<file path="src/rtl/key_cond_pkg.sv">
// Shared types and sizing helpers for the push-button conditioning block.
package key_cond_pkg;

  typedef enum logic [2:0] {
    RELEASED,
    CONFIRM_PRESS,
    HELD,
    REPEATING,
    CONFIRM_RELEASE
  } key_state_t;

  // Width of a counter that must reach the largest of the three delays.
  function automatic int cnt_width(input int deb, input int hold, input int rep);
    int m;
    m = deb;
    if (hold > m) m = hold;
    if (rep > m) m = rep;
    return $clog2(m + 1);
  endfunction

endpackage

</file>
<file path="src/rtl/sync_2ff.sv">
// Two-flop synchroniser bringing a single asynchronous level into the clock domain.
module sync_2ff (
  input  logic clk_i,
  input  logic rstn_i,
  input  logic d,
  output logic q
);

  logic stage1;

  // Two back-to-back flops; both clear on reset so no stale level survives it.
  always_ff @(posedge clk_i or negedge rstn_i) begin
    if (!rstn_i) begin
      stage1 <= 1'b0;
      q      <= 1'b0;
    end else begin
      stage1 <= d;
      q      <= stage1;
    end
  end

endmodule

</file>
<file path="src/rtl/key_conditioner.sv">
// Push-button conditioner: synchronise, debounce, and emit press/release/auto-repeat pulses.
module key_conditioner
  import key_cond_pkg::*;
#(
  parameter int DEB_DELAY     = 1000000,
  parameter int HOLD_DELAY    = 50000000,
  parameter int REPEAT_PERIOD = 10000000,
  parameter bit REPEAT_EN     = 1'b1
) (
  input  logic clk_i,
  input  logic rstn_i,
  input  logic key_i,
  output logic debkey_o,
  output logic press_o,
  output logic release_o,
  output logic repeat_o,
  output logic next_o
);

  localparam int CNT_W = cnt_width(DEB_DELAY, HOLD_DELAY, REPEAT_PERIOD);

  localparam logic [CNT_W-1:0] DEB_LAST  = CNT_W'(DEB_DELAY - 1);
  localparam logic [CNT_W-1:0] HOLD_LAST = CNT_W'(HOLD_DELAY - 1);
  localparam logic [CNT_W-1:0] REP_LAST  = CNT_W'(REPEAT_PERIOD - 1);
  localparam logic [CNT_W-1:0] CNT_ONE   = CNT_W'(1);

  logic             key_s;
  key_state_t       state;
  logic [CNT_W-1:0] cnt;

  sync_2ff u_sync (
    .clk_i  (clk_i),
    .rstn_i (rstn_i),
    .d      (key_i),
    .q      (key_s)
  );

  // Debounce/repeat FSM with a shared counter cleared on every state entry; all outputs registered.
  always_ff @(posedge clk_i or negedge rstn_i) begin
    if (!rstn_i) begin
      state     <= RELEASED;
      cnt       <= '0;
      debkey_o  <= 1'b0;
      press_o   <= 1'b0;
      release_o <= 1'b0;
      repeat_o  <= 1'b0;
      next_o    <= 1'b0;
    end else begin
      press_o   <= 1'b0;
      release_o <= 1'b0;
      repeat_o  <= 1'b0;
      next_o    <= 1'b0;
      case (state)
        RELEASED: begin
          cnt <= '0;
          if (key_s) state <= CONFIRM_PRESS;
        end
        CONFIRM_PRESS: begin
          if (!key_s) begin
            state <= RELEASED;
            cnt   <= '0;
          end else if (cnt == DEB_LAST) begin
            state    <= HELD;
            cnt      <= '0;
            press_o  <= 1'b1;
            next_o   <= 1'b1;
            debkey_o <= 1'b1;
          end else begin
            cnt <= cnt + CNT_ONE;
          end
        end
        HELD: begin
          if (!key_s) begin
            state <= CONFIRM_RELEASE;
            cnt   <= '0;
          end else if (cnt == HOLD_LAST) begin
            // Without auto-repeat the counter parks at the terminal value.
            if (REPEAT_EN) begin
              state    <= REPEATING;
              cnt      <= '0;
              repeat_o <= 1'b1;
              next_o   <= 1'b1;
            end
          end else begin
            cnt <= cnt + CNT_ONE;
          end
        end
        REPEATING: begin
          if (!key_s) begin
            state <= CONFIRM_RELEASE;
            cnt   <= '0;
          end else if (cnt == REP_LAST) begin
            cnt      <= '0;
            repeat_o <= 1'b1;
            next_o   <= 1'b1;
          end else begin
            cnt <= cnt + CNT_ONE;
          end
        end
        CONFIRM_RELEASE: begin
          if (key_s) begin
            state <= HELD;
            cnt   <= '0;
          end else if (cnt == DEB_LAST) begin
            state     <= RELEASED;
            cnt       <= '0;
            release_o <= 1'b1;
            debkey_o  <= 1'b0;
          end else begin
            cnt <= cnt + CNT_ONE;
          end
        end
        default: begin
          state    <= RELEASED;
          cnt      <= '0;
          debkey_o <= 1'b0;
        end
      endcase
    end
  end

endmodule

</file>
<file path="config.mk">
export PLATFORM = asap7
export DESIGN_NAME = key_conditioner
export DESIGN_NICKNAME = d
export VERILOG_FILES = /design/src/rtl/key_cond_pkg.sv /design/src/rtl/sync_2ff.sv /design/src/rtl/key_conditioner.sv
export SDC_FILE = /design/constraint.sdc
export NUM_CORES = 1
export LEC_CHECK = 0
export CAP_MARGIN = 15
export CORE_ASPECT_RATIO = 1.75
export CORE_UTILIZATION = 40
export CORNER = BC
export CTS_CLUSTER_DIAMETER = 20
export DETAILED_ROUTE_END_ITERATION = 7
export DONT_BUFFER_PORTS = 1
export GPL_TIMING_DRIVEN = 0
export SYNTH_ARGS = -nofsm -noshare
export SYNTH_HDL_FRONTEND = slang
export SYNTH_SLANG_ARGS = --single-unit
</file>
<file path="constraint.sdc">
# times in ps, capacitances in fF
create_clock -name clk_i -period 280 [get_ports clk_i]
set_clock_uncertainty 15 [all_clocks]
set_input_delay 28 -clock clk_i [delete_from_list [all_inputs] [get_ports clk_i]]
set_output_delay 28 -clock clk_i [all_outputs]
set_load 10 [all_outputs]
</file>
**Word level (Yosys, flattened, before mapping)**

Index checks and enable logic that the tools add are counted.

- Add/sub/neg operators: 1
- Equality and inequality tests: 16
- Multiplexer cells: 33
- Bitwise gates (word level): 1
- Reductions and logical operators: 4

Operators by type and width:

| operator | count |
|---|---|
| 2-to-1 mux 26 bit | 7 |
| one-hot mux 26 bit (4 select lines) | 1 |
| adder 26 x 1 -> 26 bit (second input constant) | 1 |
| == test 26 x 20 -> 1 bit (second input constant) | 1 |
| == test 26 x 24 -> 1 bit (second input constant) | 1 |
| == test 26 bit (second input constant) | 1 |
| 2-to-1 mux 3 bit | 8 |
| one-hot mux 3 bit (5 select lines) | 1 |
| 2-to-1 mux 1 bit | 13 |
| AND reduction 5 bit | 2 |
| != test 2 bit (second input constant) | 4 |
| == test 3 x 2 -> 1 bit (second input constant) | 2 |
| != test 3 bit (second input constant) | 2 |
| one-hot mux 1 bit (3 select lines) | 2 |
| != test 2 x 1 -> 1 bit (second input constant) | 2 |
| == test 3 x 1 -> 1 bit (second input constant) | 1 |
| == test 3 bit (second input constant) | 1 |
| logical NOT 3 bit | 1 |
| != test 3 x 2 -> 1 bit (second input constant) | 1 |
| OR reduction 3 bit | 1 |
| one-hot mux 1 bit (2 select lines) | 1 |
| inverter 1 bit | 1 |

- Register bits after elaboration: 36
- Bits of input ports: 3
- Output and inout bits: 5
- Word-level logic and storage cells: 64

**Depth between registers and ports, before layout**

Gate-level depths: netlist of run 1.

- Depth in word-level cells: 4
- Depth in mapped cells: 8
- Mapped depth without buffers: 5

**Cells and area by module**

A second synthesis of run 1 with hierarchy kept.

- Cell total of the unflattened synthesis: 200
- Area total of the unflattened synthesis: 29.685 µm²

Modules (own cells, without submodules):

| module | times used | cells each | area an instance (µm²) | seq. area each (µm²) |
|---|---|---|---|---|
| key_conditioner | 1 | 195 | 28.737 | 12.889 |
| sync_2ff | 1 | 5 | 0.948 | 0.758 |

**Worst setup path before layout of run 1**

No wires, ideal clock.

- Path type: register to register
- Start: register cnt[0]
- End: register cnt[16]
- Setup time: 5.9 ps
- Data arrival time: 237.9 ps
- Data required time: 259.1 ps
- Path slack: 21.2 ps
- Stages on the path, launching flop included: 9
- Path buffers: 3
- Period minus slack after synthesis: 258.8 ps
- Path through: DFFASRHQNx1 OR5x1 BUFx3 OR3x2 OR4x1 AO32x1 BUFx6f BUFx12f OA211x2

- Word-level cells in the longest chain between the ends: 4
- Elaborated cells on any way between the ends: 12
- Those cells by class: add/sub: 1; eq/ne: 3; mux: 8

RTL lines:

| item | line | RTL |
|---|---|---|
| from (decl) | key_conditioner.sv:29 | `logic [CNT_W-1:0] cnt;` |
| from (signal assigned) | key_conditioner.sv:69 | `cnt <= cnt + CNT_ONE;` |
| from (signal assigned) | key_conditioner.sv:85 | `cnt <= cnt + CNT_ONE;` |
| from (signal assigned) | key_conditioner.sv:97 | `cnt <= cnt + CNT_ONE;` |
| adder 26 x 1 -> 26 bit, or another cell as far along | - |  |
| 2-to-1 mux 26 bit, on equally long branches (2 in a row) | - |  |
| one-hot mux 26 bit (4 select lines) * | key_conditioner.sv:53 | `case (state)` |

Every way passes the cells marked *; elsewhere a longest branch is shown, timed or not.
A chain may end at the register's enable or synchronous reset.

**Final worst setup path of run 1**

- Start: register cnt[0]
- End: register cnt[23]

Same word-level chain as after synthesis.

==> results.tsv, run 1 <==
metric	value	unit
Core Region	74.1	um2
via count	2025	
Critical Path Slowest Stage Cell	DFFASRHQNx1	
status	finished, violations left	
Clock Latency Late Sink	41	ps
Power Density	7630	mW/mm2
WHS	-0.898	ps
CTS sink cnt	36	
initial core utilization	40.9	%
Worst-Margin Slew	122	ps
worst rel slew slack	61.9	%
max-slew violation count	0	
register area	13.6	um2
worst-case reg-to-reg path depth	8	
layout overhead on the synthesized area	19.6	%
Final ANT Viol Nets	0	
Synth area leaders	DFFASRHQNx1 45%, OA211x2 5.8%, OA21x2 5.1%	
largest stage delay on the critical path	51	ps
post_cts resized	0	
Ys Warns	1	
Mapped Area	30.3	um2
Seq cells post-synth	36	
CTS buffer count	5	
initial drt markers	46	
Syn Area/Cell	0.148	um2
Yosys top cell area share	45.0	%
Util after Layout	48.9	%
commonest non-fill, non-tap cells in the layout	36 x DFFASRHQNx1, 36 x TIEHIx1, 23 x INVx1, 19 x BUFx2, 17 x OR3x1	
peak supply drop	3170	uV
Tcrit/Tclk final	97.8	%
WL final	559	um
CTS H-tree lvls	2	
worst r2r dst	cnt[23]	
f_max	3650	MHz
fillers	418	
P_leak	17.7	nW
Root Buffer	BUFx4	
Clock Pin Slew Worst Setup and Hold Paths	16	ps
worst-case clock buffer depth	2	
worst-path cell chain	BUFx3 -> OR3x1 -> OR3x1 -> OR5x1 -> AO32x1 -> BUFx6f -> BUFx12f -> OA211x2	
Synth Flop Type	DFFASRHQNx1	
CP startpoint	cnt[0]	
vias in the first global route	1916	
port buffer count	0	
Synth area leader	DFFASRHQNx1	
share of cells above drive strength 1	33.6	%
Final Critical Period	274	ps
final setup violating endpoints	0	
violated checks	hold timing	
IO Count	8	
CP delay by family, top	simple AND/OR/NAND/NOR gates	
worst reg2reg startpoint	cnt[0]	
Die H	13.5	um
WP data arrival	295	ps
Die Span X	8.58	um
post-place instance area	34.3	um2
R2R setup slack	6	ps
row count	42	
WL/cell	1.62	um
GRT Util Overall	6.44	%
Post-Syn Instances	205	
first-pass GRT wire length	930	um
1st-pass router iterations	2	
CP bufs+invs	3	
die footprint	116	um2
MaxCap Viol Count	0	
via density per instance	5.85	
Setup CP Type	reg -> reg	
global placement routability congestion	0.517	
most used cell, CP	OR3x1	
worst hold path class	in -> async	
area of the multi-input gates	14.2	um2
Critical Path Sink Type	flop	
grt ovf	0	
layout net count	264	
Startpoint Class	flop	
Post-synth ARST share	100	%
CTS tree	done	
CP max FO	10	
post-synthesis cell type count	29	
final instance area	36.2	um2
CP required	302	ps
Seq/Total Area, Yosys	45.0	%
final hold violations	2	
DRC violations left	0	
largest net degree at the start of global routing	37	
n_diodes	0	
post-DP HPWL	427	um
registers in the layout, summed over array words and instances, names as in the netlist:
register	cells
u_sync.stage1	1
repeat_o	1
state	3
next_o	1
press_o	1
cnt	26
release_o	1
debkey_o	1
u_sync.q	1
final cells by class:
type | count | area share, %
multi-input cells | 130 | 39.1
well taps | 84 | 6.76
plain buffers | 15 | 3.98
tie cells | 36 | 4.34
flip-flops and latches | 36 | 37.7
inverters | 23 | 2.78
repair buffers | 14 | 3.14
clock buffers | 8 | 2.29
cell usage after synthesis, drive strengths merged (3+ instances only):
master / number
AND2: 5
AND3: 7
AND4: 6
AND5: 4
AO21: 3
BUF: 15
DFFASRHQN: 36
INV: 23
NAND2: 6
NOR2: 7
OA21: 15
OA211: 15
OAI21: 10
OR2: 3
OR3: 18
OR4: 6
OR5: 6
XNOR2: 5
XOR2: 7
worst register-to-register path, stage delays in order, from the launching register on:
cell and delay (ps):
DFFASRHQNx1 51, BUFx3 20, OR3x1 33, OR3x1 24, OR5x1 38, AO32x1 29, BUFx6f 17, BUFx12f 18
OA211x2 24
how the worst max path moves through the flow:
stage | to | slack (ps) | depth (start not counted)
after global routing | cnt[23] | -0.07 | 8
after global placement | cnt[23] | 5 | 7
after CTS | cnt[23] | 0.7 | 7
final | cnt[23] | 6 | 8
after detailed placement | cnt[16] | 4 | 7
after floorplan | cnt[16] | 21 | 8
metrics by stage:
step / hold slack [ps] / worst slack, ps / setup TNS [ps] / cells / total power, mW
floorplan: -3.90 / 21.2 / 0 / 240 / 0.140
global placement: -3.19 / 4.96 / 0 / 324 / 0.142
detailed placement: -3.03 / 4.34 / 0 / 324 / 0.142
CTS: 3.30 / 0.741 / 0 / 338 / 0.278
global route: 2.66 / -0.0680 / -0.127 / 346 / 0.288
finish: -0.898 / 6.19 / 0 / 346 / 0.277
report_power, final:
part	total [mW]	internal (mW)	switching [mW]
Combinational	0.0341	0.0131	0.0211
Sequential	0.113	0.112	0.00153
Clock	0.129	0.0678	0.0617
Total	0.277	0.192	0.0843
routing by layer:
| metal | part of all wire [%] | global-route usage (%) | vias to the layer above | wire [um] |
|---|---|---|---|---|
| M1 | - | - | 802 | - |
| M2 | 34 | 11.5 | 1148 | 190 |
| M3 | 60 | 15.6 | 64 | 334 |
| M4 | 3.9 | 1.57 | 11 | 22 |
| M5 | 2.1 | 2.32 | 0 | 12 |
| M6 | 0 | 0 | 0 | 0 |
| M7 | 0 | 0 | - | 0 |
what timing repair did:
action / CTS / global route
hold endpoints to repair: 37 / 0
hold buffers: 6 / 0
endpoints found under the setup margin: 0 / 17
setup buffers: 0 / 8
logic make-up after synthesis:
| logic type | after synthesis | share of synthesized area [%] |
|---|---|---|
| and+or+nand+nor | 71 | 22.8 |
| DFF | 36 | 45.0 |
| AOI/OAI and AO/OA | 47 | 17.6 |
| buffers and inverters | 38 | 8.08 |
| xor gates and xnor gates | 12 | 6.35 |
| other | 1 | 0.144 |
Note: power is estimated with default switching activity, not from simulation.
==> inputs of run 2 (changes only) <==
- GPL_TIMING_DRIVEN: 0 -> unset
==> run 2 against run 1 <==
Compared with the run above: register-to-register slack improved by 20 ps; clock power rose by 9%; clock-buffer cell count fell by 1; highest routed layer unchanged; hold slack improved by 1.7 ps; sequential cell count did not move; first-iteration DRC count fell by 26%; the run now ends clean; largest cell class unchanged.
==> results.tsv, run 2 (synthesis gave the netlist of run 1 again) <==
metric	value	unit	change
status	finished clean		
worst-path cell chain	OR5x1 -> BUFx3 -> OR3x1 -> OR3x1 -> XOR2x2 -> OA21x2		
final hold violations	0		-2
Die H	13.5	um	unchanged
WL M3	346	um	+3.6%
post-place instance area	33.8	um2	-1.4%
Worst-Margin Slew	115	ps	-7.19 ps
Critical Path Sink Type	flop		
most used cell, CP	OR3x1		
1st-pass router iterations	3		+1
share of cells above drive strength 1	30.4	%	-3.2 points
CP max FO	9		-1
worst-case clock buffer depth	2		unchanged
Final ANT Viol Nets	0		unchanged
GRT Util Overall	6.37	%	-0.070 points
Reg with most FFs	cnt		
final setup TNS	0	ps	unchanged
commonest non-fill, non-tap cells in the layout	36 x DFFASRHQNx1, 36 x TIEHIx1, 23 x INVx1, 17 x OR3x1		
worst hold path class	in -> async		
IO Count	8		unchanged
die footprint	116	um2	unchanged
grt ovf	0		unchanged
Util after Layout	47.5	%	-1.5 points
CTS H-tree lvls	2		unchanged
DRC violations left	0		unchanged
RSZ-0062 raised after global routing	false		
Power Density	8010	mW/mm2	+4.9%
Startpoint Class	flop		
max-slew violation count	0		unchanged
WL/cell	1.70	um	+5.3%
CTS buffer count	5		unchanged
top flop regs	cnt (26), state (3)		
via density per instance	5.99		+2.4%
Clock Latency Late Sink	42	ps	about the same
post_cts resized	0		unchanged
largest stage delay on the critical path	52	ps	about the same
f_max	3950	MHz	+8.1%
layout net count	252		-4.5%
global placement routability congestion	0.537		+4.0%
CP required	294	ps	-8 ps
largest net degree at the start of global routing	37		unchanged
final instance area	35.2	um2	-3.0%
M2 wire length	180	um	-5.3%
Core Region	74.1	um2	unchanged
WL final	568	um	+1.6%
Clock Pin Slew Worst Setup and Hold Paths	16	ps	about the same
Final Critical Period	253	ps	-20.4 ps
Die Span X	8.58	um	unchanged
row count	42		unchanged
max reg flops	26		unchanged
vias in the first global route	1855		-3.2%
R2R setup slack	27	ps	+20 ps
Cell Count, Final, Fillers Out	334		-3.5%
post-DP HPWL	427	um	about the same
CTS sink cnt	36		unchanged
worst rel slew slack	64.1	%	+2.2 points
via count	2002		-1.1%
first-pass GRT wire length	921	um	-0.97%
port buffer count	0		unchanged
initial core utilization	40.9	%	unchanged
Setup CP Type	reg -> reg		
Critical Path Slowest Stage Cell	DFFASRHQNx1		
CTS tree	done		
M4 wire len	26	um	+18%
final setup violating endpoints	0		unchanged
layout overhead on the synthesized area	16.1	%	
n_diodes	0		unchanged
initial drt markers	34		-26%
Root Buffer	BUFx4		
WP data arrival	267	ps	-28 ps
dpl cells	320		-1.2%
Tcrit/Tclk final	90.5	%	-7.3 points
MaxCap Viol Count	0		unchanged
Setup Fix Bufs, Post-CTS	0		unchanged
P_leak	16.5	nW	-7.0%
peak supply drop	2600	uV	-18%
run 2: cell types whose count changed in the layout (fill, tap and decap cells not counted), sizes merged:
cell  previous run  this run
BUF             37        24
INV             23        24
run 2: worst paths after layout:
path,startpoint,to,depth (start not counted)
setup reg to reg,cnt[1],cnt[11],6
hold reg to reg,u_sync.stage1,u_sync.q,1
min in group clk_i,key_i,u_sync.stage1,4
setup / recovery,cnt[1],cnt[11],6
max in group asynchronous,rstn_i,cnt[5],2
hold / removal,rstn_i,cnt[18],2
run 2: repair_timing:
item                                    CTS  global route
hold buffers                              6             0
endpoints found under the hold margin    37             0
endpoints found under the setup margin    0             0
run 2: area by class of cell:
class	count	area [um2]
well taps	84	2.45
clock inverters	1	0.0729
clock buffers	7	0.860
flip-flops and latches	36	13.6
inverters	23	1.01
fillers	402	38.9
repair buffers	17	1.40
tie cells	36	1.57
multi-input cells	130	14.2
run 2: metrics by stage:
step	power, mW	hold slack [ps]	setup slack (ps)
2_1_floorplan	0.140	-3.90	21.2
3_3_place_gp	0.138	-3.18	31.5
3_5_place_dp	0.138	-3.20	29.1
4_1_cts	0.285	2.62	26.3
5_1_grt	0.292	2.98	19.7
6_report	0.282	0.837	26.6
run 2: worst max-delay path: cells and delay by family (launching register included):
kind | cells | cell delay, ps
flops | 1 | 52
buf+inv | 1 | 20
xor+xnor | 1 | 27
compound gates | 1 | 16
simple gates | 3 | 110
run 2: power by group:
part / switching, mW / leakage (nW) / internal, mW
clock: 0.0649 / 0.734 / 0.0765
combinational: 0.0174 / 12.1 / 0.00762
sequential: 0.00360 / 3.63 / 0.111
total: 0.0860 / 16.5 / 0.196
run 2: metal layers:
layer  track usage, %  part of all wire [%]  up-vias
M1                  -                     -      778
M2               11.2                    32     1140
M3               15.4                    61       70
M4               1.60                   4.6       14
M5               2.43                   2.5        0
M6                  0                     0        0
M7                  0                     0        -
==> inputs of run 3 (changes only) <==
- ABC_AREA: unset -> 1
==> run 3 against run 2 <==
Compared with the run above: sequential cell count unchanged; first-iteration DRC count up 15%; highest routed layer unchanged; area after synthesis rose by 31%; worst setup slack worse by 10 ps; via count up 18%; combinational power grew to 7.7 times the previous value; fmax fell by 3.9%.
==> results.tsv, run 3 <==
metric	value	unit	change
Post-Syn Instances	297		+45%
max reg flops	26		unchanged
die footprint	144	um2	+24%
post-DP HPWL	550	um	+29%
Final Critical Period	264	ps	+10.3 ps
Seq/Total Area, Yosys	34.5	%	-11 points
GR Util M2	10.7	%	-0.50 points
Setup Fix Bufs, Post-CTS	0		unchanged
Die H	15.2	um	+12%
top flop regs	cnt (26), state (3)		
first-pass GRT wire length	1110	um	+21%
Startpoint Class	flop		
vias in the first global route	2304		+24%
Synth area leader	DFFASRHQNx1		
Ys Warns	1		unchanged
Critical Path Sink Type	flop		
layout overhead on the synthesized area	12.6	%	
CTS H-tree lvls	2		unchanged
IO Count	8		unchanged
layout net count	345		+37%
Setup CP Type	reg -> reg		
Final ANT Viol Nets	0		unchanged
Synth area leaders	DFFASRHQNx1 35%, NOR2x1 12%, NAND2x1 8.6%		
commonest non-fill, non-tap cells in the layout	54 x NOR2x1, 42 x INVx1, 39 x NAND2x1, 36 x DFFASRHQNx1, 36 x TIEHIx1		
n_diodes	0		unchanged
final setup violating endpoints	0		unchanged
worst hold path class	in -> async		
max-slew violation count	0		unchanged
Synth Flop Type	DFFASRHQNx1		
final setup TNS	0	ps	unchanged
Syn Area/Cell	0.133	um2	-9.9%
f_max	3790	MHz	-3.9%
CTS tree	done		
Mapped Area	39.5	um2	+31%
WL final	678	um	+19%
port buffer count	0		unchanged
fillers	556		+38%
peak supply drop	2710	uV	+4.1%
Tcrit/Tclk final	94.2	%	+3.7 points
worst r2r dst	cnt[5]		
Worst-Margin Slew	119	ps	+4.62 ps
most used cell, CP	NOR2x2		
via count	2354		+18%
largest net degree at the start of global routing	37		unchanged
GR M3 Demand/Resource	15.8	%	+0.36 points
worst-case clock buffer depth	2		unchanged
CP max FO	24		+15
CTS buffer count	5		unchanged
Seq cells post-synth	36		unchanged
Post-synth ARST share	100	%	unchanged
overall power	0.472	mW	+68%
grt peak-use layer	M3		
Clock Latency Late Sink	42	ps	about the same
post_cts resized	0		unchanged
grt ovf	0		unchanged
crit path to	cnt[5]		
largest stage delay on the critical path	55	ps	+3 ps
post-synthesis cell type count	25		-14%
final hold violations	0		unchanged
RSZ-0062 raised after global routing	false		
GRT Util Overall	6.30	%	-0.067 points
CP required	293	ps	about the same
Critical Path Slowest Stage Cell	DFFASRHQNx1		
1st-pass router iterations	4		+1
initial core utilization	40.9	%	+0.053 points
most common cell after layout, fill and taps aside	NOR2x1		
WP data arrival	277	ps	+10 ps
worst rel slew slack	62.7	%	-1.4 points
CTS sink cnt	36		unchanged
DRC violations left	0		unchanged
list of most frequent post-synthesis cells	54 x NOR2x1, 42 x INVx1, 39 x NAND2x1		
Yosys top cell area share	34.5	%	-11 points
Root Buffer	BUFx4		
grt M4 use	1.24	%	-0.36 points
WL/cell	1.54	um	-9.2%
R2R setup slack	16	ps	-10 ps
Core Region	96.6	um2	+30%
Power Density	10600	mW/mm2	+32%
share of cells above drive strength 1	19.5	%	-11 points
CP startpoint	cnt[0]		
status	finished clean		
Clock Pin Slew Worst Setup and Hold Paths	17	ps	about the same
global placement routability congestion	0.546		+1.6%
P_leak	21.2	nW	+28%
worst reg2reg startpoint	cnt[0]		
dominant cell by count in the synthesized netlist	NOR2x1		
worst-case reg-to-reg path depth	9		+3
via density per instance	5.36		-11%
initial drt markers	39		+15%
Reg with most FFs	cnt		
MaxCap Viol Count	0		unchanged
worst-path cell chain	NOR2x2 -> NAND2x2 -> NOR2x2 -> NAND2x1 -> OAI21x1 -> NAND2x2 -> NOR2x2 -> BUFx6f -> NOR2x1		
Die Span X	9.52	um	+11%
row count	48		+14%
## run 3: cell count changes after synthesis, moves of 11 or more
cell,delta
NAND2x1,+33
OA211x2,-15
OR3x1,-17
NAND3x1,+14
NOR2x1,+47
BUFx2,-11
OA21x2,-14
INVx1,+19
## run 3: timing repair
action | in CTS | in global routing
hold buffers | 6 | 0
setup endpoints to repair | 0 | 0
hold endpoints to repair | 37 | 0
## run 3: layer usage
| layer | wire length [um] | share of wire, % |
|---|---|---|
| M2 | 220 | 32 |
| M3 | 421 | 62 |
| M4 | 17 | 2.5 |
| M5 | 19 | 2.8 |
| M6 | 0 | 0 |
| M7 | 0 | 0 |
## run 3: layout make-up
class	instances	area (um2)	share of cell area [%]
clock buffer	8	0.831	1.87
inverter	45	2.01	4.52
multi-input combinational	203	22.4	50.3
sequential	36	13.6	30.6
tap	96	2.80	6.29
tie	36	1.57	3.54
timing repair buffer	15	1.28	2.88
## run 3: power by group
| group | leakage [nW] | internal, mW | switching (mW) |
|---|---|---|---|
| clock network | 0.620 | 0.0678 | 0.0651 |
| logic | 16.9 | 0.0651 | 0.127 |
| registers | 3.65 | 0.131 | 0.0162 |
## run 3: worst min path at each step
stage / cells after the start / end
3_3_place_gp: 0 / cnt[20]
5_1_grt: 4 / u_sync.stage1
3_5_place_dp: 0 / cnt[18]
2_1_floorplan: 0 / cnt[0]
4_1_cts: 2 / cnt[20]
6_report: 2 / cnt[21]
## run 3: stage by stage
stage	hold slack [ps]	instances	setup WS (ps)	util, %	cell area [um2]
after CTS	3.17	439	24.6	46.1	44.5
after detailed placement	-3.05	425	28.1	44.8	43.3
after global placement	-2.64	425	27.2	44.8	43.3
final	1.72	439	16.2	46.1	44.5
after floorplan	-3.90	332	45.0	-	41.1
after global routing	3.38	439	5.50	46.1	44.5
## run 3: kinds of logic (layout without fill, tap and decap cells)
family,count (synthesis),count (layout),synth area share [%]
buffers and inverters,57,68,8.78
XOR/XNOR,19,19,7.71
other,1,36,0.111
flip-flops,36,36,34.5
AND/OR/NAND/NOR,155,155,41.0
AO/OA/AOI/OAI,29,29,7.93
## run 3: critical path: cells and delay by family, from the launching register on
family / cells / cell delay [ps]
flip-flops: 1 / 55
AND/OR/NAND/NOR: 7 / 121
AO/OA/AOI/OAI: 1 / 17
buffers and inverters: 1 / 19
